This design was run with a modified .lib file in place of the original IHP SG13G2 PDK's. Gate delays, capacitances and power were changed (see the excerpt below), so these are not the results of the original IHP SG13G2. The PDK's .lef, .gds and wire RC files are unchanged.

$ cat src/rtl/codec_responder_if.sv
// Link bundle between the digital-core side (master) and the codec responder (slave):
// I2S-style pins plus the parallel ADC source / DAC sink words.
interface codec_responder_if #(
    parameter int DATA_W = 16
);
    logic                     LRCLK;
    logic                     SCLK;
    logic                     RSTn;
    logic                     SDin;
    logic                     SDout;
    logic signed [DATA_W-1:0] adc_lft;
    logic signed [DATA_W-1:0] adc_rht;
    logic                     adc_req;
    logic signed [DATA_W-1:0] dac_lft;
    logic signed [DATA_W-1:0] dac_rht;
    logic                     dac_valid;
    logic                     frame_err;

    modport master (
        output LRCLK, SCLK, RSTn, SDin, adc_lft, adc_rht,
        input  SDout, adc_req, dac_lft, dac_rht, dac_valid, frame_err
    );

    modport slave (
        input  LRCLK, SCLK, RSTn, SDin, adc_lft, adc_rht,
        output SDout, adc_req, dac_lft, dac_rht, dac_valid, frame_err
    );
endinterface

$ cat src/rtl/codec_responder.sv
// Codec-side end of an I2S-style link: deserialises SDin into L/R DAC words, serialises ADC words onto SDout.
// Optional macro LOOPBACK_EN: transmit the received DAC words instead of adc_lft/adc_rht.
module codec_responder #(
    parameter int DATA_W      = 16,
    parameter int SYNC_STAGES = 2
) (
    input  logic             clk,
    input  logic             rst,
    codec_responder_if.slave lnk
);
    localparam int               CNT_W    = $clog2(DATA_W + 2);
    localparam logic [CNT_W-1:0] CNT_FULL = CNT_W'(DATA_W);
    localparam logic [CNT_W-1:0] CNT_SAT  = CNT_W'(DATA_W + 1);

    typedef enum logic [1:0] {
        ST_HOLD  = 2'd0,
        ST_ALIGN = 2'd1,
        ST_RUN   = 2'd2
    } state_e;

    // One shared chain for {LRCLK, SCLK, RSTn, SDin} keeps the pin edges aligned.
    logic [SYNC_STAGES-1:0][3:0] sync_q, sync_d;
    logic                        lr_prev_q, lr_prev_d;
    logic                        sck_prev_q, sck_prev_d;

    logic s_lr, s_sck, s_rstn, s_sd;
    logic lr_rise, lr_fall, lr_edge;
    logic sck_rise, sck_fall;

    state_e state_q, state_d;
    logic   link_active;
    logic   link_run;

    logic        [DATA_W-1:0] rx_sh_q, rx_sh_d;
    logic        [CNT_W-1:0]  bit_cnt_q, bit_cnt_d;
    logic        [DATA_W-1:0] tx_sh_q, tx_sh_d;
    logic signed [DATA_W-1:0] dac_lft_q, dac_lft_d;
    logic signed [DATA_W-1:0] dac_rht_q, dac_rht_d;
    logic                     lft_ok_q, lft_ok_d;
    logic                     dac_valid_q, dac_valid_d;
    logic                     adc_req_q, adc_req_d;
    logic                     frame_err_q, frame_err_d;
    logic        [DATA_W-1:0] word_lft;
    logic        [DATA_W-1:0] word_rht;
`ifndef LOOPBACK_EN
    logic signed [DATA_W-1:0] rht_hold_q, rht_hold_d;
`endif

    always_comb begin
        sync_d[0] = {lnk.LRCLK, lnk.SCLK, lnk.RSTn, lnk.SDin};
        for (int i = 1; i < SYNC_STAGES; i++) begin
            sync_d[i] = sync_q[i-1];
        end
    end

    assign s_lr   = sync_q[SYNC_STAGES-1][3];
    assign s_sck  = sync_q[SYNC_STAGES-1][2];
    assign s_rstn = sync_q[SYNC_STAGES-1][1];
    assign s_sd   = sync_q[SYNC_STAGES-1][0];

    assign lr_prev_d  = s_lr;
    assign sck_prev_d = s_sck;

    assign lr_rise  = s_lr & ~lr_prev_q;
    assign lr_fall  = ~s_lr & lr_prev_q;
    assign lr_edge  = lr_rise | lr_fall;
    assign sck_rise = s_sck & ~sck_prev_q;
    assign sck_fall = ~s_sck & sck_prev_q;

    always_ff @(posedge clk) begin
        if (rst) begin
            state_q <= ST_HOLD;
        end else begin
            state_q <= state_d;
        end
    end

    // ALIGN covers the partial slot after reset release; the first LRCLK edge is only a marker.
    always_comb begin
        state_d = state_q;
        if (!s_rstn) begin
            state_d = ST_HOLD;
        end else begin
            case (state_q)
                ST_HOLD:  state_d = ST_ALIGN;
                ST_ALIGN: if (lr_edge) state_d = ST_RUN;
                ST_RUN:   state_d = ST_RUN;
                default:  state_d = ST_HOLD;
            endcase
        end
    end

    always_comb begin
        link_active = 1'b0;
        link_run    = 1'b0;
        case (state_q)
            ST_ALIGN: link_active = s_rstn;
            ST_RUN: begin
                link_active = s_rstn;
                link_run    = s_rstn;
            end
            default: ;
        endcase
    end

`ifdef LOOPBACK_EN
    assign word_lft = dac_lft_q;
    assign word_rht = dac_rht_q;
`else
    assign word_lft = lnk.adc_lft;
    assign word_rht = rht_hold_q;
`endif

    always_comb begin
        rx_sh_d     = rx_sh_q;
        bit_cnt_d   = bit_cnt_q;
        dac_lft_d   = dac_lft_q;
        dac_rht_d   = dac_rht_q;
        lft_ok_d    = lft_ok_q;
        dac_valid_d = 1'b0;
        frame_err_d = 1'b0;
        if (!link_active) begin
            rx_sh_d   = '0;
            bit_cnt_d = '0;
            lft_ok_d  = 1'b0;
        end else begin
            if (lr_edge) begin
                rx_sh_d   = '0;
                bit_cnt_d = '0;
                if (link_run) begin
                    frame_err_d = (bit_cnt_q != CNT_FULL);
                    if (lr_fall) begin
                        dac_lft_d = rx_sh_q;
                        lft_ok_d  = 1'b1;
                    end else begin
                        dac_rht_d   = rx_sh_q;
                        dac_valid_d = lft_ok_q;
                    end
                end
            end
            // An SCLK rise coinciding with an LRCLK edge lands as bit 1 of the new slot.
            if (sck_rise) begin
                rx_sh_d = {rx_sh_d[DATA_W-2:0], s_sd};
                if (bit_cnt_d != CNT_SAT) begin
                    bit_cnt_d = bit_cnt_d + CNT_W'(1);
                end
            end
        end
    end

    always_comb begin
        tx_sh_d   = tx_sh_q;
        adc_req_d = 1'b0;
`ifndef LOOPBACK_EN
        rht_hold_d = rht_hold_q;
`endif
        if (!link_active) begin
            tx_sh_d = '0;
        end else if (lr_rise) begin
            tx_sh_d   = word_lft;
            adc_req_d = 1'b1;
`ifndef LOOPBACK_EN
            rht_hold_d = lnk.adc_rht;
`endif
        end else if (lr_fall) begin
            tx_sh_d = word_rht;
        end else if (sck_fall) begin
            tx_sh_d = {tx_sh_q[DATA_W-2:0], 1'b0};
        end
    end

    always_ff @(posedge clk) begin
        if (rst) begin
            sync_q      <= '0;
            lr_prev_q   <= 1'b0;
            sck_prev_q  <= 1'b0;
            rx_sh_q     <= '0;
            bit_cnt_q   <= '0;
            tx_sh_q     <= '0;
            dac_lft_q   <= '0;
            dac_rht_q   <= '0;
            lft_ok_q    <= 1'b0;
            dac_valid_q <= 1'b0;
            adc_req_q   <= 1'b0;
            frame_err_q <= 1'b0;
`ifndef LOOPBACK_EN
            rht_hold_q  <= '0;
`endif
        end else begin
            sync_q      <= sync_d;
            lr_prev_q   <= lr_prev_d;
            sck_prev_q  <= sck_prev_d;
            rx_sh_q     <= rx_sh_d;
            bit_cnt_q   <= bit_cnt_d;
            tx_sh_q     <= tx_sh_d;
            dac_lft_q   <= dac_lft_d;
            dac_rht_q   <= dac_rht_d;
            lft_ok_q    <= lft_ok_d;
            dac_valid_q <= dac_valid_d;
            adc_req_q   <= adc_req_d;
            frame_err_q <= frame_err_d;
`ifndef LOOPBACK_EN
            rht_hold_q  <= rht_hold_d;
`endif
        end
    end

    assign lnk.SDout     = tx_sh_q[DATA_W-1];
    assign lnk.dac_lft   = dac_lft_q;
    assign lnk.dac_rht   = dac_rht_q;
    assign lnk.dac_valid = dac_valid_q;
    assign lnk.adc_req   = adc_req_q;
    assign lnk.frame_err = frame_err_q;

endmodule

$ cat src/flat_wrapper.sv
// flat-port wrapper written by rule: the top's interface ports become plain ports
module codec_responder_flat 
#(
    parameter int DATA_W      = 16,
    parameter int SYNC_STAGES = 2
)
  (clk, rst, lnk_LRCLK, lnk_SCLK, lnk_RSTn, lnk_SDin, lnk_adc_lft, lnk_adc_rht, lnk_SDout, lnk_adc_req, lnk_dac_lft, lnk_dac_rht, lnk_dac_valid, lnk_frame_err);
  codec_responder_if #(.DATA_W(DATA_W)) lnk_i ();
  input  logic clk;
  input  logic rst;
  input wire logic [$bits(lnk_i.LRCLK)-1:0] lnk_LRCLK;
  input wire logic [$bits(lnk_i.SCLK)-1:0] lnk_SCLK;
  input wire logic [$bits(lnk_i.RSTn)-1:0] lnk_RSTn;
  input wire logic [$bits(lnk_i.SDin)-1:0] lnk_SDin;
  input wire logic [$bits(lnk_i.adc_lft)-1:0] lnk_adc_lft;
  input wire logic [$bits(lnk_i.adc_rht)-1:0] lnk_adc_rht;
  output wire logic [$bits(lnk_i.SDout)-1:0] lnk_SDout;
  output wire logic [$bits(lnk_i.adc_req)-1:0] lnk_adc_req;
  output wire logic [$bits(lnk_i.dac_lft)-1:0] lnk_dac_lft;
  output wire logic [$bits(lnk_i.dac_rht)-1:0] lnk_dac_rht;
  output wire logic [$bits(lnk_i.dac_valid)-1:0] lnk_dac_valid;
  output wire logic [$bits(lnk_i.frame_err)-1:0] lnk_frame_err;
  assign lnk_i.LRCLK = lnk_LRCLK;
  assign lnk_i.SCLK = lnk_SCLK;
  assign lnk_i.RSTn = lnk_RSTn;
  assign lnk_i.SDin = lnk_SDin;
  assign lnk_i.adc_lft = lnk_adc_lft;
  assign lnk_i.adc_rht = lnk_adc_rht;
  assign lnk_SDout = lnk_i.SDout;
  assign lnk_adc_req = lnk_i.adc_req;
  assign lnk_dac_lft = lnk_i.dac_lft;
  assign lnk_dac_rht = lnk_i.dac_rht;
  assign lnk_dac_valid = lnk_i.dac_valid;
  assign lnk_frame_err = lnk_i.frame_err;
  codec_responder #(.DATA_W(DATA_W), .SYNC_STAGES(SYNC_STAGES)) u_core (.clk(clk), .rst(rst), .lnk(lnk_i));
endmodule
$ cat config.mk
export PLATFORM = ihp-sg13g2
export DESIGN_NAME = codec_responder_flat
export DESIGN_NICKNAME = d
export VERILOG_FILES = /design/src/rtl/codec_responder_if.sv /design/src/rtl/codec_responder.sv /design/src/flat_wrapper.sv
export SDC_FILE = /design/constraint.sdc
export NUM_CORES = 1
export LEC_CHECK = 0
export ABC_AREA = 1
export BUFFER_PORTS_ARGS = -buffer_cell sg13g2_buf_4
export CORE_MARGIN = 22
export CORE_UTILIZATION = 50
export DETAILED_ROUTE_END_ITERATION = 16
export LIB_FILES = /design/modified/sg13g2_stdcell_typ_1p20V_25C.lib
export PLACE_DENSITY = 0.74
export SLEW_MARGIN = 10
export SYNTH_ARGS = -nofsm -noshare
export SYNTH_HDL_FRONTEND = slang
export SYNTH_SLANG_ARGS = --single-unit
$ cat constraint.sdc
create_clock -name clk -period 1.6 [get_ports clk]
set_input_delay 0.32 -clock clk [delete_from_list [all_inputs] [get_ports clk]]
set_output_delay 0.32 -clock clk [all_outputs]
set_load 0.1 [all_outputs]
$ cat ihp-sg13g2_excerpts/config.mk
# Some lines of ihp-sg13g2/config.mk
# A value set with ?= is a default, which the design's own settings replace.
export DONT_USE_CELLS += \
sg13g2_lgcp_1 \
sg13g2_sighold \
sg13g2_slgcp_1 \
sg13g2_dfrbp_2
export IO_PLACER_V ?= Metal2
export IO_PLACER_H ?= Metal3
export CORE_MARGIN ?= 17.5
export PLACE_DENSITY ?= 0.65
export MIN_ROUTING_LAYER    ?= Metal2
export MAX_ROUTING_LAYER    ?= Metal5
$ cat ihp-sg13g2_excerpts/tech.lef
# Some lines of ihp-sg13g2/lef/sg13g2_tech.lef
LAYER Metal1
  TYPE ROUTING ;
  DIRECTION HORIZONTAL ;
  PITCH 0.42 ;
  WIDTH 0.16 ;
END Metal1
LAYER Metal2
  TYPE ROUTING ;
  DIRECTION VERTICAL ;
  PITCH 0.48 ;
  WIDTH 0.20 ;
END Metal2
LAYER Metal3
  TYPE ROUTING ;
  DIRECTION HORIZONTAL ;
  PITCH 0.42 ;
  WIDTH 0.20 ;
END Metal3
LAYER Metal4
  TYPE ROUTING ;
  DIRECTION VERTICAL ;
  PITCH 0.48 ;
  WIDTH 0.20 ;
END Metal4
LAYER Metal5
  TYPE ROUTING ;
  DIRECTION HORIZONTAL ;
  PITCH 0.42 ;
  WIDTH 0.20 ;
END Metal5
# Some lines of ihp-sg13g2/lef/sg13g2_stdcell.lef
SITE CoreSite
  CLASS CORE ;
  SIZE 0.48 BY 3.78 ;
END CoreSite
$ cat ihp-sg13g2_excerpts/setRC.tcl
# Some lines of ihp-sg13g2/setRC.tcl
# Resistance in kohm and capacitance in pF, per um of wire. Final timing uses extracted values instead.
set_layer_rc -layer Metal2 -resistance 2.53519E-03 -capacitance 1.69121E-04
set_layer_rc -layer Metal3 -resistance 1.54329E-03 -capacitance 1.82832E-04
set_layer_rc -layer Metal4 -resistance 6.31424E-04 -capacitance 1.66454E-04
set_layer_rc -layer Metal5 -resistance 6.84051E-04 -capacitance 8.57431E-05
set_wire_rc -signal -resistance 2.07259E-03 -capacitance 1.73072E-04
set_wire_rc -clock -resistance 2.48603E-03 -capacitance 1.44812E-04
$ cat ihp-sg13g2_excerpts/modified/cells.lib
/* Modified .lib (not the original IHP SG13G2 values) */
/* An excerpt, not the whole library; the values are the modified ones that the flow read. It holds,
   for a selection of cell families, the type with the most instances after synthesis (run 1). It
   also covers part of the worst setup path after layout (run 1). Some of that path's arcs have
   their delay table, with only the index points near the path's slews and loads. The other tables
   are samples, cut to their first index points. Other cells, attributes and tables are omitted. */
/* /design/modified/sg13g2_stdcell_typ_1p20V_25C.lib (modified) */
library (sg13g2_stdcell_typ_1p20V_25C) {
  delay_model : table_lookup;
  capacitive_load_unit (1,pf);
  leakage_power_unit : "1pW";
  time_unit : "1ns";
  voltage_unit : "1V";
  nom_voltage : 1.2;
  power_lut_template (POWER_7x7ds1) {
    variable_1 : input_transition_time;
    variable_2 : total_output_net_capacitance;
  }
  lu_table_template (TIMING_DELAY_7x7ds1) {
    variable_1 : input_net_transition;
    variable_2 : total_output_net_capacitance;
  }
  power_lut_template (passive_POWER_7x1ds1) {
    variable_1 : input_transition_time;
  }
  cell (sg13g2_a21oi_1) {
    area : 9.072;
    cell_leakage_power : 67.5414;
    pin (Y) {
      direction : "output";
      function : "!((A1*A2)+B1)";
      max_capacitance : 0.3;
      timing () {
        related_pin : "A2";
        timing_sense : negative_unate;
        timing_type : combinational;
        cell_rise (TIMING_DELAY_7x7ds1) {
          index_1 ("0.0966, 0.174");
          index_2 ("0.001, 0.0234, 0.039");
          values ( \
            "0.0748121, 0.197673, 0.279112", \
            "0.0901224, 0.222728, 0.304951" \
          );
        }
      }
      internal_power () {
        related_pin : "B1";
        rise_power (POWER_7x7ds1) {
          index_1 ("0.0186, 0.0966");
          index_2 ("0.001, 0.0234, 0.039");
          values ( \
            "0.00174178, 0.0020893, 0.00205724", \
            "0.00169561, 0.00189601, 0.00193331" \
          );
        }
      }
    }
    pin (A1) {
      direction : "input";
      capacitance : 0.00325503;
    }
    pin (A2) {
      direction : "input";
      capacitance : 0.00329345;
    }
    pin (B1) {
      direction : "input";
      capacitance : 0.00310855;
    }
  }
  cell (sg13g2_buf_1) {
    area : 7.2576;
    cell_leakage_power : 90.4599;
    pin (X) {
      direction : "output";
      function : "A";
      max_capacitance : 0.3;
      timing () {
        related_pin : "A";
        timing_sense : positive_unate;
        timing_type : combinational;
        cell_rise (TIMING_DELAY_7x7ds1) {
          index_1 ("0.174, 0.3294, 0.6408, 1.263");
          index_2 ("0.0234, 0.039");
          values ( \
            "0.233967, 0.29365", \
            "0.277704, 0.337275", \
            "0.341141, 0.4002", \
            "0.431786, 0.490738" \
          );
        }
      }
    }
    pin (A) {
      direction : "input";
      capacitance : 0.00221812;
    }
  }
  cell (sg13g2_dfrbpq_1) {
    area : 48.9888;
    cell_leakage_power : 444.149;
    pin (Q) {
      direction : "output";
      function : "IQ";
      max_capacitance : 0.3;
      timing () {
        related_pin : "CLK";
        timing_sense : non_unate;
        timing_type : rising_edge;
        cell_rise (TIMING_DELAY_7x7ds1) {
          index_1 ("0.0186, 0.0966, 0.174");
          index_2 ("0.001, 0.0234");
          values ( \
            "0.173506, 0.245927", \
            "0.21521, 0.288269", \
            "0.243703, 0.316628" \
          );
        }
      }
    }
    pin (CLK) {
      direction : "input";
      capacitance : 0.00307434;
      internal_power () {
        rise_power (passive_POWER_7x1ds1) {
          index_1 ("0.0186, 0.0966");
          values ( \
            "0.00983165, 0.00948784" \
          );
        }
      }
    }
    pin (D) {
      direction : "input";
      capacitance : 0.00157578;
    }
    pin (RESET_B) {
      direction : "input";
      capacitance : 0.00564619;
    }
    ff (IQ,IQN) {
      clear : "RESET_B'";
      clocked_on : "CLK";
      next_state : "D";
    }
  }
  cell (sg13g2_inv_1) {
    area : 5.4432;
    cell_leakage_power : 45.9923;
    pin (Y) {
      direction : "output";
      function : "!(A)";
      max_capacitance : 0.3;
      timing () {
        related_pin : "A";
        timing_sense : negative_unate;
        timing_type : combinational;
        cell_fall (TIMING_DELAY_7x7ds1) {
          index_1 ("0.0186, 0.0966");
          index_2 ("0.001, 0.0234");
          values ( \
            "0.0222699, 0.080806", \
            "0.0444463, 0.131992" \
          );
        }
      }
    }
    pin (A) {
      direction : "input";
      capacitance : 0.00355564;
    }
  }
  cell (sg13g2_nand2_1) {
    area : 7.2576;
    cell_leakage_power : 77.9958;
    pin (Y) {
      direction : "output";
      function : "!(A*B)";
      max_capacitance : 0.3;
      internal_power () {
        related_pin : "B";
        rise_power (POWER_7x7ds1) {
          index_1 ("0.0186, 0.0966, 0.174");
          index_2 ("0.001, 0.0234, 0.039");
          values ( \
            "0.00174552, 0.00187754, 0.00185545", \
            "0.00160901, 0.00175573, 0.00176038", \
            "0.00171311, 0.00170054, 0.00173375" \
          );
        }
      }
    }
    pin (A) {
      direction : "input";
      capacitance : 0.00323224;
    }
    pin (B) {
      direction : "input";
      capacitance : 0.00333549;
    }
  }
  cell (sg13g2_nand3_1) {
    area : 9.072;
    pin (Y) {
      direction : "output";
      function : "!(A*B*C)";
      max_capacitance : 0.3;
      timing () {
        related_pin : "C";
        timing_sense : negative_unate;
        timing_type : combinational;
        cell_fall (TIMING_DELAY_7x7ds1) {
          index_1 ("0.0966, 0.174");
          index_2 ("0.001, 0.0234, 0.039");
          values ( \
            "0.082064, 0.221525, 0.314019", \
            "0.0988901, 0.247681, 0.341394" \
          );
        }
      }
    }
    pin (A) {
      direction : "input";
      capacitance : 0.00322534;
    }
    pin (B) {
      direction : "input";
      capacitance : 0.00337063;
    }
    pin (C) {
      direction : "input";
      capacitance : 0.00333667;
    }
  }
  cell (sg13g2_nor2_1) {
    area : 7.2576;
    pin (Y) {
      direction : "output";
      function : "!(A+B)";
      max_capacitance : 0.3;
      timing () {
        related_pin : "B";
        timing_sense : negative_unate;
        timing_type : combinational;
        cell_rise (TIMING_DELAY_7x7ds1) {
          index_1 ("0.0186, 0.0966");
          index_2 ("0.001, 0.0234, 0.039");
          values ( \
            "0.0443046, 0.209855, 0.322471", \
            "0.0728979, 0.253985, 0.366726" \
          );
        }
      }
    }
    pin (A) {
      direction : "input";
      capacitance : 0.00279743;
    }
    pin (B) {
      direction : "input";
      capacitance : 0.00268554;
    }
  }
  cell (sg13g2_nor2b_1) {
    area : 9.072;
    cell_leakage_power : 63.8264;
    pin (Y) {
      direction : "output";
      function : "!(A+!B_N)";
      max_capacitance : 0.3;
    }
    pin (A) {
      direction : "input";
      capacitance : 0.0026896;
    }
    pin (B_N) {
      direction : "input";
      capacitance : 0.00208466;
    }
  }
  cell (sg13g2_o21ai_1) {
    area : 9.072;
    cell_leakage_power : 81.0496;
    pin (Y) {
      direction : "output";
      function : "!((A1+A2)*B1)";
      max_capacitance : 0.3;
      timing () {
        related_pin : "A1";
        timing_sense : negative_unate;
        timing_type : combinational;
        cell_rise (TIMING_DELAY_7x7ds1) {
          index_1 ("0.0186, 0.0966, 0.174");
          index_2 ("0.001, 0.0234, 0.039");
          values ( \
            "0.0621626, 0.207973, 0.307815", \
            "0.0886739, 0.23811, 0.338215", \
            "0.105912, 0.263901, 0.364373" \
          );
        }
      }
    }
    pin (A1) {
      direction : "input";
      capacitance : 0.00350641;
    }
    pin (A2) {
      direction : "input";
      capacitance : 0.00347422;
    }
    pin (B1) {
      direction : "input";
      capacitance : 0.00333802;
    }
  }
  cell (sg13g2_tiehi) {
    area : 7.2576;
    cell_leakage_power : 29.6137;
    pin (L_HI) {
      direction : "output";
      function : "1";
    }
  }
}
(results with the modified .lib)
---- The excerpt's cells in the synthesized netlist (run 1) ----
cells by type
  cell type                      number  total area (µm²)
  dfrbpq_1                       101     4947.9
  nand2_1                        99      718.5
  a21oi_1                        81      734.8
  nand3_1                        28      254.0
  nor2b_1                        25      226.8
  o21ai_1                        19      172.4
  buf_1                          13      94.3
  nor2_1                         13      94.3
  inv_1                          12      65.3
  tiehi                          1       7.3
  types not in the excerpt (16)  77      981.6
  all cells                      469     8297.3

---- Slew, load and delay along the final worst setup path (run 1) ----
Extracted parasitics: loads include the wires, and delays are computed at the effective capacitance, not at the whole load.
start of the path
  kind .................................... register -> register
  clock arrival at the launching flip-flop .. 0.4760 ns
arcs
  cell type  timing arc  transitions  input wire delay (ns)  input transition (ns)  load capacitance (pF)  cell delay (ns)  output arrival (ns)
  dfrbpq_1   CLK->Q      rise->rise   0.0000                 0.0545                 0.0077                 0.2144           0.6904
  inv_1      A->Y        rise->fall   0.0000                 0.0459                 0.0065                 0.0469           0.7374
  nor2_1     B->Y        fall->rise   0.0000                 0.0340                 0.0310                 0.2735           1.0110
  buf_1      A->X        rise->rise   0.0004                 0.3318                 0.0315                 0.3087           1.3200
  buf_1      A->X        rise->rise   0.0006                 0.1855                 0.0256                 0.2453           1.5659
  nand3_1    C->Y        rise->fall   0.0002                 0.1521                 0.0076                 0.1368           1.7030
  a21oi_1    A2->Y       fall->rise   0.0001                 0.0994                 0.0021                 0.0812           1.7843
end of the path
  arrival time ............................ 1.7843 ns
  required time ........................... 1.9398 ns
  path slack .............................. 0.1555 ns

(results with the modified .lib)
==> impl_metrics.xml, run 1 <==
<?xml version="1.0" encoding="UTF-8"?>
<metrics>
  <group name="run_status">
    <metric name="run_status" unit="">complete, but fails checks</metric>
    <metric name="failed_checks" unit="">fanout limit</metric>
  </group>
  <group name="route">
    <metric name="via_count" unit="">3730</metric>
    <metric name="route.detailed.drc" unit="">0</metric>
    <metric name="wl_per_cell" unit="um">22.4</metric>
    <metric name="detail_route.iter0.violations" unit="">151</metric>
    <metric name="postRouteAntennaNets" unit="">0</metric>
    <metric name="viasPerCell" unit="">5.38</metric>
    <metric name="detail_route.first_pass.iterations" unit="">4</metric>
    <metric name="totalWireLength" unit="um">15600</metric>
  </group>
  <group name="grt">
    <metric name="first_pass_grt_wire_length" unit="um">25300</metric>
    <metric name="grt_pass1_vias" unit="">4000</metric>
    <metric name="grt.overflow.total" unit="">0</metric>
    <metric name="grt_start_max_net_pins" unit="">17</metric>
    <metric name="antenna_violations_before_repair" unit="">0</metric>
    <metric name="grt_usage" unit="">0.0725</metric>
  </group>
  <group name="sta">
    <metric name="finalSetupViolations" unit="">0</metric>
    <metric name="min_period" unit="ps">1440</metric>
    <metric name="timing.max_slew.rel_slack" unit="">0.861</metric>
    <metric name="tns" unit="ps">0</metric>
    <metric name="finalHoldViolCount" unit="">0</metric>
    <metric name="final_max_slew_viol_count" unit="">0</metric>
    <metric name="rsz_0062_raised_after_global_routing" unit="">false</metric>
    <metric name="clock_skew" unit="ps">5.71</metric>
    <metric name="drv_fanout" unit="">1</metric>
    <metric name="period_share" unit="">0.903</metric>
    <metric name="worst-slew-pin-transition" unit="ps">348</metric>
    <metric name="maxClockFrequency" unit="MHz">692</metric>
  </group>
  <group name="logic_synthesis">
    <metric name="synth-compound-area-share" unit="">0.146</metric>
    <metric name="syn-mean-instance-area" unit="um^2">17.7</metric>
    <metric name="netlist_area_before_placement" unit="um^2">8300</metric>
    <metric name="yosys_warnings" unit="">1</metric>
    <metric name="synth_xor_xnor_area_share" unit="">0</metric>
    <metric name="ys_types" unit="">26</metric>
    <metric name="synthMuxAreaShare" unit="">0</metric>
    <metric name="synth_comb_area_leader" unit="">simple AND/OR/NAND/NOR gates</metric>
    <metric name="ys_ff_latch" unit="">101</metric>
    <metric name="syn-instance-count" unit="">469</metric>
    <metric name="seq_area_frac_synth" unit="">0.596</metric>
    <metric name="synthSimpleGateAreaFrac" unit="">0.195</metric>
  </group>
  <group name="flow_run">
    <metric name="max_cap_viol_count" unit="">0</metric>
  </group>
  <group name="clock_network">
    <metric name="tritoncts_clock_tree" unit="">built</metric>
    <metric name="cts_root_buffer" unit="">buf_4</metric>
    <metric name="cts.clk_slew.worst_paths" unit="ps">50</metric>
    <metric name="cts.path.max_buffers" unit="">2</metric>
    <metric name="postCtsResizedCells" unit="">0</metric>
    <metric name="clk-insertion-delay-late" unit="ps">480</metric>
    <metric name="cts.hold.buffers_added" unit="">0</metric>
    <metric name="tritoncts_num_sinks" unit="">101</metric>
    <metric name="cts_buffers" unit="">17</metric>
    <metric name="clock_tree.htree_level_count" unit="">4</metric>
    <metric name="post-cts-setup-buffers" unit="">0</metric>
  </group>
  <group name="floorplan">
    <metric name="num_io_pins" unit="">74</metric>
    <metric name="floorplan.initialDensity" unit="">0.517</metric>
    <metric name="tapCellCount" unit="">0</metric>
    <metric name="num_rows" unit="">33</metric>
    <metric name="die_width" unit="um">173</metric>
    <metric name="die-area" unit="um^2">29900</metric>
    <metric name="coreArea" unit="um^2">16000</metric>
    <metric name="die_h" unit="um">173</metric>
  </group>
  <group name="critical_path">
    <metric name="setup.worst_path.class" unit="">flop to flop</metric>
    <metric name="worstPathRequired" unit="ps">1940</metric>
    <metric name="r2r-start" unit="">u_core.s_sck$_SDFF_PP0_</metric>
    <metric name="worstPathArrival" unit="ps">1780</metric>
    <metric name="ff2ff_path_depth" unit="">6</metric>
    <metric name="r2r_end" unit="">u_core.rx_sh_q[8]$_SDFF_PP0_</metric>
    <metric name="worstSetupEndpointType" unit="">flop</metric>
    <metric name="timing.critical_path.fanout_max" unit="">7</metric>
    <metric name="regToRegSetupSlack" unit="ps">160</metric>
    <metric name="timing.critical_path.from_type" unit="">flop</metric>
    <metric name="critical_path.startpoint" unit="">u_core.s_sck$_SDFF_PP0_</metric>
  </group>
  <group name="power_and_ir_drop">
    <metric name="vdd_ir_drop_max" unit="V">0.0130</metric>
    <metric name="p_leak" unit="uW">0.238</metric>
    <metric name="power_density" unit="nW/um^2">416</metric>
    <metric name="p_total" unit="uW">4410</metric>
  </group>
  <group name="placed_design">
    <metric name="routabilityCongestion" unit="">0.533</metric>
    <metric name="numPlacedInstances" unit="">663</metric>
    <metric name="port-buffer-count" unit="">73</metric>
    <metric name="dp_hpwl" unit="um">12500</metric>
  </group>
  <group name="final_layout">
    <metric name="insertedDiodeCount" unit="">0</metric>
    <metric name="finish.net_count" unit="">722</metric>
    <metric name="fraction_of_layout_instances_using_a_drive_strength_above_1" unit="">0.192</metric>
    <metric name="finalNonFillerCells" unit="">693</metric>
    <metric name="layout.cells.most_common_list" unit="">dfrbpq_1, tiehi, nand2_1</metric>
    <metric name="flow.area_growth_from_synthesis" unit="%">27.8</metric>
  </group>
  <group name="worst_hold_path">
    <metric name="whs_endpoint" unit="">u_core.rht_hold_q[1]$_SDFFE_PP0P_</metric>
    <metric name="holdCritPathClass" unit="">input pin to flop</metric>
    <metric name="min_from" unit="">lnk_adc_rht[1]</metric>
    <metric name="hold-path-cell-count" unit="">3</metric>
  </group>
</metrics>
-- how the worst max path moves through the flow --
stage                                            endpoint  cells after the start  slack (ps)
final                        u_core.rx_sh_q[8]$_SDFF_PP0_                      6         160
after global routing         u_core.rx_sh_q[8]$_SDFF_PP0_                      6          10
after CTS                    u_core.rx_sh_q[8]$_SDFF_PP0_                      6         150
after detailed placement   u_core.bit_cnt_q[1]$_SDFF_PP0_                      8         130
after global placement       u_core.rx_sh_q[8]$_SDFF_PP0_                      6         220
after floorplan           u_core.tx_sh_q[15]$_SDFFE_PP0P_                      7         450
-- state kept, by name, summed over array words and instances, names as in the netlist --
signal,count
u_core.sck_prev_q,1
u_core.s_sd,1
u_core.lnk.dac_lft,16
u_core.state_q,2
u_core.lr_prev_d,1
u_core.lnk.dac_rht,16
u_core.lnk.dac_valid,1
u_core.s_sck,1
u_core.lnk.frame_err,1
u_core.s_rstn,1
u_core.lft_ok_q,1
u_core.sync_d,4
u_core.tx_sh_q,16
u_core.rht_hold_q,16
u_core.lnk.adc_req,1
u_core.bit_cnt_q,5
u_core.rx_sh_q,16
u_core.lr_prev_q,1
-- synthesized netlist by cell type --
cell      count  area share
a21oi_1      81       0.089
a21oi_2       5      0.0087
a221oi_1     16       0.028
buf_1        13       0.011
buf_2         6      0.0066
buf_4         5      0.0087
buf_8         6       0.017
dfrbpq_1    101        0.60
inv_1        12      0.0079
inv_2         6      0.0052
inv_4         4      0.0052
nand2_1      99       0.087
nand2_2      17       0.022
nand2b_1      1      0.0011
nand3_1      28       0.031
nand3b_1      1      0.0015
nand4_1       1      0.0013
nor2_1       13       0.011
nor2_2        5      0.0066
nor2b_1      25       0.027
nor2b_2       1      0.0015
nor3_1        1      0.0011
nor3_2        1      0.0020
nor4_1        1      0.0013
o21ai_1      19       0.021
tiehi         1     0.00087
-- critical path, cell delays in order, from the launching register on --
cell and delay, ps:
dfrbpq_1 210, inv_1 50, nor2_1 270, buf_1 310, buf_1 250, nand3_1 140
a21oi_1 80
-- cells by family after synthesis --
logic type             Yosys count
flip-flops                     101
buffers and inverters           52
other                            1
AO/OA/AOI/OAI                  121
AND/OR/NAND/NOR                194
-- metal layers --
metal | GRT usage | vias up | wire length, um
Metal3 | 0.115 | 62 | 6910
Metal2 | 0.182 | 1675 | 8350
Metal1 | - | 1993 | -
Metal4 | 0.00120 | 0 | 293
Metal5 | 0 | - | 0
-- stage by stage --
step | cell area, um^2 | setup slack (ps) | util | hold WS, ps
4_1_cts | 10600 | 147 | 0.659 | 3.94
3_5_place_dp | 10100 | 128 | 0.630 | 288
6_report | 10600 | 155 | 0.661 | 34.9
2_1_floorplan | 9020 | 445 | - | 284
3_3_place_gp | 10100 | 225 | 0.630 | 288
5_1_grt | 10600 | 11.7 | 0.661 | 1.24
-- area by class of cell --
| type | count | area (um^2) |
|---|---|---|
| clock buffers | 17 | 392 |
| clock inverters | 11 | 59.9 |
| fillers | 798 | 5450 |
| inverters | 22 | 152 |
| multi-input cells | 315 | 2830 |
| flip-flops and latches | 101 | 4950 |
| tie cells | 101 | 733 |
| repair buffers | 126 | 1490 |
-- power breakdown --
part           switching (uW)  internal (uW)  total, uW
Sequential               3.01           3030       3030
Clock                     641            581       1220
Combinational             105           54.5        160
Total                     749           3660       4410
(Power assumes the default switching activity.)
==> run 2: changes to the inputs <==
--- a/config.mk
+++ b/config.mk
@@ -12,6 +12,7 @@
 export DETAILED_ROUTE_END_ITERATION = 16
 export LIB_FILES = /design/modified/sg13g2_stdcell_typ_1p20V_25C.lib
 export PLACE_DENSITY = 0.74
+export RECOVER_POWER = 25
 export SLEW_MARGIN = 10
 export SYNTH_ARGS = -nofsm -noshare
 export SYNTH_HDL_FRONTEND = slang
(results with the modified .lib)
==> run 2 against run 1 <==
The flow still finishes with violations (fanout limit). Non-clock buffer count did not move. Critical endpoint is now u_core.tx_sh_q[11]$_SDFFE_PP0P_. Sequential share of layout area rose by 0.49 points. Highest routed layer unchanged. Worst hold slack got worse by 0.62 ps. Die area did not move. Power barely moved. Worst setup slack got worse by 32 ps. Combinational power barely moved. Clock power barely moved. Largest cell class unchanged.
==> impl_metrics.xml, run 2 (synthesis results as in run 1) <==
<?xml version="1.0" encoding="UTF-8"?>
<metrics>
  <group name="sta">
    <metric name="maxClockFrequency" unit="MHz">677</metric>
    <metric name="final_max_slew_viol_count" unit="">0</metric>
    <metric name="timing.max_slew.rel_slack" unit="">0.861</metric>
    <metric name="min_period" unit="ps">1480</metric>
    <metric name="worst-slew-pin-transition" unit="ps">348</metric>
    <metric name="finalHoldViolCount" unit="">0</metric>
    <metric name="drv_fanout" unit="">1</metric>
    <metric name="clock_skew" unit="ps">5.67</metric>
    <metric name="finalWorstSetupSlack" unit="ps">123</metric>
    <metric name="tns" unit="ps">0</metric>
    <metric name="finalSetupViolations" unit="">0</metric>
    <metric name="period_share" unit="">0.923</metric>
    <metric name="rsz_0062_raised_after_global_routing" unit="">false</metric>
  </group>
  <group name="clock_network">
    <metric name="postCtsResizedCells" unit="">0</metric>
    <metric name="tritoncts_clock_tree" unit="">built</metric>
    <metric name="cts_root_buffer" unit="">buf_4</metric>
    <metric name="clk-insertion-delay-late" unit="ps">480</metric>
    <metric name="cts.path.max_buffers" unit="">2</metric>
    <metric name="cts_buffers" unit="">17</metric>
    <metric name="tritoncts_num_sinks" unit="">101</metric>
    <metric name="clock_tree.htree_level_count" unit="">4</metric>
    <metric name="post-cts-setup-buffers" unit="">0</metric>
    <metric name="cts.hold.buffers_added" unit="">0</metric>
    <metric name="cts.clk_slew.worst_paths" unit="ps">60</metric>
  </group>
  <group name="route">
    <metric name="detail_route.iter0.violations" unit="">143</metric>
    <metric name="postRouteAntennaNets" unit="">0</metric>
    <metric name="route.detailed.drc" unit="">0</metric>
    <metric name="totalWireLength" unit="um">15600</metric>
    <metric name="wl_per_cell" unit="um">22.5</metric>
    <metric name="detail_route.first_pass.iterations" unit="">4</metric>
    <metric name="via_count" unit="">3740</metric>
    <metric name="viasPerCell" unit="">5.40</metric>
  </group>
  <group name="critical_path">
    <metric name="critical_path.startpoint" unit="">u_core.lr_prev_q$_SDFF_PP0_</metric>
    <metric name="most_frequent_cp_cell" unit="">inv_1</metric>
    <metric name="worstSetupEndpointType" unit="">flop</metric>
    <metric name="worstPathRequired" unit="ps">1950</metric>
    <metric name="critical-path-max-stage-delay" unit="ps">230</metric>
    <metric name="r2r-start" unit="">u_core.lr_prev_q$_SDFF_PP0_</metric>
    <metric name="setup.worst_path.class" unit="">flop to flop</metric>
    <metric name="timing.critical_path.fanout_max" unit="">7</metric>
    <metric name="worstPathArrival" unit="ps">1830</metric>
    <metric name="timing.critical_path.from_type" unit="">flop</metric>
    <metric name="crit_slowest_cell" unit="">dfrbpq_1</metric>
    <metric name="critical_path.cell_chain" unit="">inv_1 -&gt; nand2_2 -&gt; nand2_1 -&gt; inv_1 -&gt; buf_8 -&gt; buf_1 -&gt; a221oi_1 -&gt; a21oi_1</metric>
  </group>
  <group name="run_status">
    <metric name="run_status" unit="">complete, but fails checks</metric>
    <metric name="failed_checks" unit="">fanout limit</metric>
  </group>
  <group name="floorplan">
    <metric name="coreArea" unit="um^2">16000</metric>
    <metric name="die-area" unit="um^2">29900</metric>
    <metric name="die_width" unit="um">173</metric>
    <metric name="num_io_pins" unit="">74</metric>
    <metric name="floorplan.initialDensity" unit="">0.517</metric>
    <metric name="num_rows" unit="">33</metric>
    <metric name="tapCellCount" unit="">0</metric>
    <metric name="die_h" unit="um">173</metric>
  </group>
  <group name="final_layout">
    <metric name="fraction_of_layout_instances_using_a_drive_strength_above_1" unit="">0.177</metric>
    <metric name="multi_input_area" unit="um^2">2820</metric>
    <metric name="flow.area_growth_from_synthesis" unit="%">26.4</metric>
    <metric name="area.sequential" unit="um^2">4950</metric>
    <metric name="finish.net_count" unit="">722</metric>
    <metric name="final_core_util" unit="">0.654</metric>
    <metric name="stdcell_area" unit="um^2">10500</metric>
    <metric name="layout.cells.most_common_list" unit="">dfrbpq_1, tiehi, nand2_1</metric>
    <metric name="insertedDiodeCount" unit="">0</metric>
    <metric name="fill_cells" unit="">820</metric>
  </group>
  <group name="flow_run">
    <metric name="max_cap_viol_count" unit="">0</metric>
  </group>
  <group name="placed_design">
    <metric name="routabilityCongestion" unit="">0.533</metric>
    <metric name="dpl-instance-area" unit="um^2">10100</metric>
    <metric name="detailedPlace.worstSlack" unit="ps">128</metric>
    <metric name="dp_hpwl" unit="um">12500</metric>
    <metric name="port-buffer-count" unit="">73</metric>
  </group>
  <group name="grt">
    <metric name="grt_start_max_net_pins" unit="">17</metric>
    <metric name="grt_pass1_vias" unit="">4000</metric>
    <metric name="grt.overflow.total" unit="">0</metric>
    <metric name="antenna_violations_before_repair" unit="">0</metric>
    <metric name="first_pass_grt_wire_length" unit="um">25300</metric>
    <metric name="grt_usage" unit="">0.0725</metric>
  </group>
  <group name="power_and_ir_drop">
    <metric name="power_density" unit="nW/um^2">421</metric>
    <metric name="p_leak" unit="uW">0.237</metric>
    <metric name="p_total" unit="uW">4410</metric>
    <metric name="vdd_ir_drop_max" unit="V">0.0130</metric>
  </group>
  <group name="worst_hold_path">
    <metric name="min_from" unit="">lnk_adc_rht[1]</metric>
    <metric name="holdCritPathClass" unit="">input pin to flop</metric>
  </group>
</metrics>
[run 2: cell count changes in the layout (fill, tap and decap cells not counted)]
cell and change:
buf_2 +17, inv_1 +4, buf_4 -21, nor2_1 +1
nand2_1 +1, nand2_2 -1, dlygate4sd2_1 +4, nor2_2 -1
inv_2 -3, inv_4 -1
[run 2: final timing paths]
check,endpoint,slack [ps],cells after the start
setup / recovery,u_core.tx_sh_q[11]$_SDFFE_PP0P_,120,8
setup reg to reg,u_core.tx_sh_q[11]$_SDFFE_PP0P_,120,8
hold / removal,u_core.rht_hold_q[1]$_SDFFE_PP0P_,30,3
hold reg to reg,u_core.lr_prev_d$_SDFF_PP0_,300,1
[run 2: cell type report]
| cell class | count | area share |
|---|---|---|
| Multi-Input combinational cell | 315 | 0.269 |
| Timing Repair Buffer | 126 | 0.133 |
| Inverter | 22 | 0.0135 |
| Tie cell | 101 | 0.0699 |
| Clock buffer | 17 | 0.0374 |
| Clock inverter | 11 | 0.00571 |
| Sequential cell | 101 | 0.472 |
[run 2: layer usage]
| metal | vias to the layer above | track usage | wire length, um |
|---|---|---|---|
| Metal5 | - | 0 | 0 |
| Metal4 | 0 | 0.00120 | 365 |
| Metal3 | 71 | 0.115 | 6900 |
| Metal2 | 1676 | 0.182 | 8320 |
| Metal1 | 1993 | - | - |
[run 2: metrics by stage]
step | hold slack (ps) | std cells
2_1_floorplan | 284 | 569
3_3_place_gp | 288 | 662
3_5_place_dp | 288 | 663
4_1_cts | 3.94 | 691
5_1_grt | 1.24 | 693
6_report | 34.3 | 693
[run 2: worst max-delay path: cells and delay by family (launching register included)]
kind,cells,cell delay [ps]
compound gates,2,250
simple gates,2,260
flops,1,230
buf+inv,4,600
[run 2: where the power goes]
group          total (uW)  internal (uW)  switching (uW)
combinational         159           53.7             105
sequential           3030           3030            2.59
clock                1220            582             642
==> run 3: changes to the inputs <==
--- a/config.mk
+++ b/config.mk
@@ -9,10 +9,12 @@
 export BUFFER_PORTS_ARGS = -buffer_cell sg13g2_buf_4
 export CORE_MARGIN = 22
 export CORE_UTILIZATION = 50
+export CTS_BUF_LIST = sg13g2_buf_4
 export DETAILED_ROUTE_END_ITERATION = 16
 export LIB_FILES = /design/modified/sg13g2_stdcell_typ_1p20V_25C.lib
 export PLACE_DENSITY = 0.74
 export RECOVER_POWER = 25
+export SETUP_SLACK_MARGIN = 0.15
 export SLEW_MARGIN = 10
 export SYNTH_ARGS = -nofsm -noshare
 export SYNTH_HDL_FRONTEND = slang
==> constraint.sdc (replaced) <==
create_clock -name clk -period 1.6 [get_ports clk]
set_input_delay 0.32 -clock clk [delete_from_list [all_inputs] [get_ports clk]]
set_output_delay 0.32 -clock clk [all_outputs]
set_load 0.02 [all_outputs]
(results with the modified .lib)
==> run 3 against run 2 <==
The flow still finishes with violations (fanout limit). Die area unchanged. Global-route usage about the same. Final cell count fell by 0.29%. Non-clock buffer count fell by 2. Worst hold slack improved by 51 ps. Clock power down 28%. Utilization is 1.4 points lower. Flip-flop and latch count stayed put. Worst setup slack gained 75 ps. Routed wire length barely moved. Via count decreased by 0.59%. Power is 8.3% lower.
==> impl_metrics.xml, run 3 (synthesis results as in run 1) <==
<?xml version="1.0" encoding="UTF-8"?>
<metrics>
  <group name="power_and_ir_drop">
    <metric name="clock_power_share" unit="">0.216</metric>
    <metric name="combPwrFrac" unit="">0.039</metric>
    <metric name="vdd_ir_drop_max" unit="V">0.00976</metric>
    <metric name="p_leak" unit="uW">0.237</metric>
    <metric name="power.switching_fraction" unit="">0.167</metric>
    <metric name="power_density" unit="nW/um^2">394</metric>
    <metric name="p_int" unit="uW">3370</metric>
    <metric name="p_seq_frac" unit="">0.745</metric>
    <metric name="p_total" unit="uW">4050</metric>
    <metric name="netSwitchingPower" unit="uW">678</metric>
  </group>
  <group name="critical_path">
    <metric name="worstPathRequired" unit="ps">1880</metric>
    <metric name="worstPathArrival" unit="ps">1690</metric>
    <metric name="setup.worst_path.class" unit="">flop to flop</metric>
    <metric name="timing.critical_path.from_type" unit="">flop</metric>
    <metric name="regToRegSetupSlack" unit="ps">200</metric>
    <metric name="timing.critical_path.fanout_max" unit="">7</metric>
    <metric name="worstSetupEndpointType" unit="">flop</metric>
  </group>
  <group name="final_layout">
    <metric name="insertedDiodeCount" unit="">0</metric>
    <metric name="fraction_of_layout_instances_using_a_drive_strength_above_1" unit="">0.162</metric>
    <metric name="finish.net_count" unit="">720</metric>
    <metric name="layout.cells.most_common_list" unit="">dfrbpq_1, tiehi, nand2_1</metric>
    <metric name="flow.area_growth_from_synthesis" unit="%">23.8</metric>
  </group>
  <group name="grt">
    <metric name="grt_start_max_net_pins" unit="">17</metric>
    <metric name="first_pass_grt_wire_length" unit="um">25300</metric>
    <metric name="antenna_violations_before_repair" unit="">0</metric>
    <metric name="grt_usage" unit="">0.0728</metric>
    <metric name="grt.overflow.total" unit="">0</metric>
    <metric name="grt_pass1_vias" unit="">3974</metric>
  </group>
  <group name="clock_network">
    <metric name="clk-insertion-delay-late" unit="ps">430</metric>
    <metric name="cts.clk_slew.worst_paths" unit="ps">80</metric>
    <metric name="cts_root_buffer" unit="">buf_4</metric>
    <metric name="cts.path.max_buffers" unit="">2</metric>
    <metric name="cts_buffers" unit="">17</metric>
    <metric name="tritoncts_clock_tree" unit="">built</metric>
    <metric name="clock_tree.htree_level_count" unit="">4</metric>
    <metric name="tritoncts_num_sinks" unit="">101</metric>
    <metric name="cts.hold.buffers_added" unit="">0</metric>
  </group>
  <group name="sta">
    <metric name="rsz_0062_raised_after_global_routing" unit="">true</metric>
    <metric name="maxClockFrequency" unit="MHz">714</metric>
    <metric name="finalSetupViolations" unit="">0</metric>
    <metric name="final_max_slew_viol_count" unit="">0</metric>
    <metric name="tns" unit="ps">0</metric>
    <metric name="min_period" unit="ps">1400</metric>
    <metric name="period_share" unit="">0.876</metric>
    <metric name="timing.max_slew.rel_slack" unit="">0.863</metric>
    <metric name="worst-slew-pin-transition" unit="ps">345</metric>
    <metric name="finalHoldViolCount" unit="">0</metric>
    <metric name="drv_fanout" unit="">1</metric>
    <metric name="clock_skew" unit="ps">10.5</metric>
  </group>
  <group name="placed_design">
    <metric name="routabilityCongestion" unit="">0.533</metric>
    <metric name="dp_hpwl" unit="um">12500</metric>
    <metric name="port-buffer-count" unit="">73</metric>
  </group>
  <group name="floorplan">
    <metric name="floorplan.initialDensity" unit="">0.517</metric>
    <metric name="die_width" unit="um">173</metric>
    <metric name="tapCellCount" unit="">0</metric>
    <metric name="coreArea" unit="um^2">16000</metric>
    <metric name="num_rows" unit="">33</metric>
    <metric name="die_h" unit="um">173</metric>
    <metric name="die-area" unit="um^2">29900</metric>
    <metric name="num_io_pins" unit="">74</metric>
  </group>
  <group name="route">
    <metric name="route.detailed.drc" unit="">0</metric>
    <metric name="wl_per_cell" unit="um">22.5</metric>
    <metric name="detail_route.first_pass.iterations" unit="">4</metric>
    <metric name="via_count" unit="">3718</metric>
    <metric name="viasPerCell" unit="">5.38</metric>
    <metric name="postRouteAntennaNets" unit="">0</metric>
    <metric name="detail_route.iter0.violations" unit="">157</metric>
    <metric name="totalWireLength" unit="um">15600</metric>
  </group>
  <group name="run_status">
    <metric name="run_status" unit="">complete, but fails checks</metric>
    <metric name="failed_checks" unit="">fanout limit</metric>
  </group>
  <group name="worst_hold_path">
    <metric name="holdCritPathClass" unit="">input pin to flop</metric>
  </group>
  <group name="flow_run">
    <metric name="max_cap_viol_count" unit="">0</metric>
  </group>
</metrics>
==> run 3: changes by cell type in the layout (fill, tap and decap cells not counted) <==
cell           before  now
buf_1              47   64
buf_2              19    8
buf_4              54   64
buf_8              17    1
dlygate4sd3_1       2    0
inv_1              27   25
inv_2               3    4
inv_4               3    4
nand2_1           100   98
nand2_2            16   18
nor2_1             14   12
nor2_2              4    6
==> run 3: final cells by class <==
| class | count | area, um^2 |
|---|---|---|
| Multi-Input combinational cell | 315 | 2830 |
| Clock buffer | 17 | 247 |
| Timing Repair Buffer | 124 | 1300 |
| Tie cell | 101 | 733 |
| Fill cell | 836 | 5780 |
| Sequential cell | 101 | 4950 |
| Clock inverter | 11 | 59.9 |
| Inverter | 22 | 149 |
==> run 3: power by group through the flow <==
stage          registers (uW)  clock network, uW  logic [uW]
6_report                 3020                873         157
5_1_grt                  3010                993         176
4_1_cts                  3010                911         152
3_5_place_dp             3080                  0         151
3_3_place_gp             3080                  0         148
2_1_floorplan            3080                  0        91.4
==> run 3: final timing paths <==
check / from / end / cells after the start
setup / recovery: u_core.lr_prev_q$_SDFF_PP0_ / u_core.tx_sh_q[8]$_SDFFE_PP0P_ / 8
hold / removal: lnk_adc_rht[7] / u_core.rht_hold_q[7]$_SDFFE_PP0P_ / 3
setup reg to reg: u_core.lr_prev_q$_SDFF_PP0_ / u_core.tx_sh_q[8]$_SDFFE_PP0P_ / 8
hold reg to reg: u_core.sync_d[7]$_SDFF_PP0_ / u_core.lr_prev_d$_SDFF_PP0_ / 1
==> run 3: critical path: stages, from the launching register on <==
cell and delay, ps:
dfrbpq_1 290, inv_4 50, nand2_2 90, nand2_2 100
inv_1 180, buf_8 180, buf_1 180, a221oi_1 100
a21oi_1 90
==> run 3: repair_timing <==
action | in CTS | in global routing
setup buffers | 0 | 0
endpoints found under the hold margin | 0 | 0
cloned | 0 | 0
gates resized for setup | 1 | 7
setup endpoints to repair | 1 | 37
==> run 3: through the flow <==
| step | setup WS, ps | hold slack (ps) | utilization | instances | area [um^2] |
|---|---|---|---|---|---|
| global placement | 225 | 288 | 0.630 | 662 | 10100 |
| finish | 199 | 85.7 | 0.640 | 691 | 10300 |
| CTS | 162 | 58.0 | 0.650 | 691 | 10400 |
| detailed placement | 128 | 288 | 0.630 | 663 | 10100 |
| global route | 97.2 | 33.0 | 0.640 | 691 | 10300 |
| floorplan | 458 | 284 | - | 569 | 9020 |
==> run 3: layer usage <==
| layer | routed length, um | vias up | track usage |
|---|---|---|---|
| Metal3 | 6950 | 58 | 0.116 |
| Metal5 | 0 | - | 0 |
| Metal1 | - | 1990 | - |
| Metal4 | 255 | 0 | 0 |
| Metal2 | 8380 | 1670 | 0.183 |
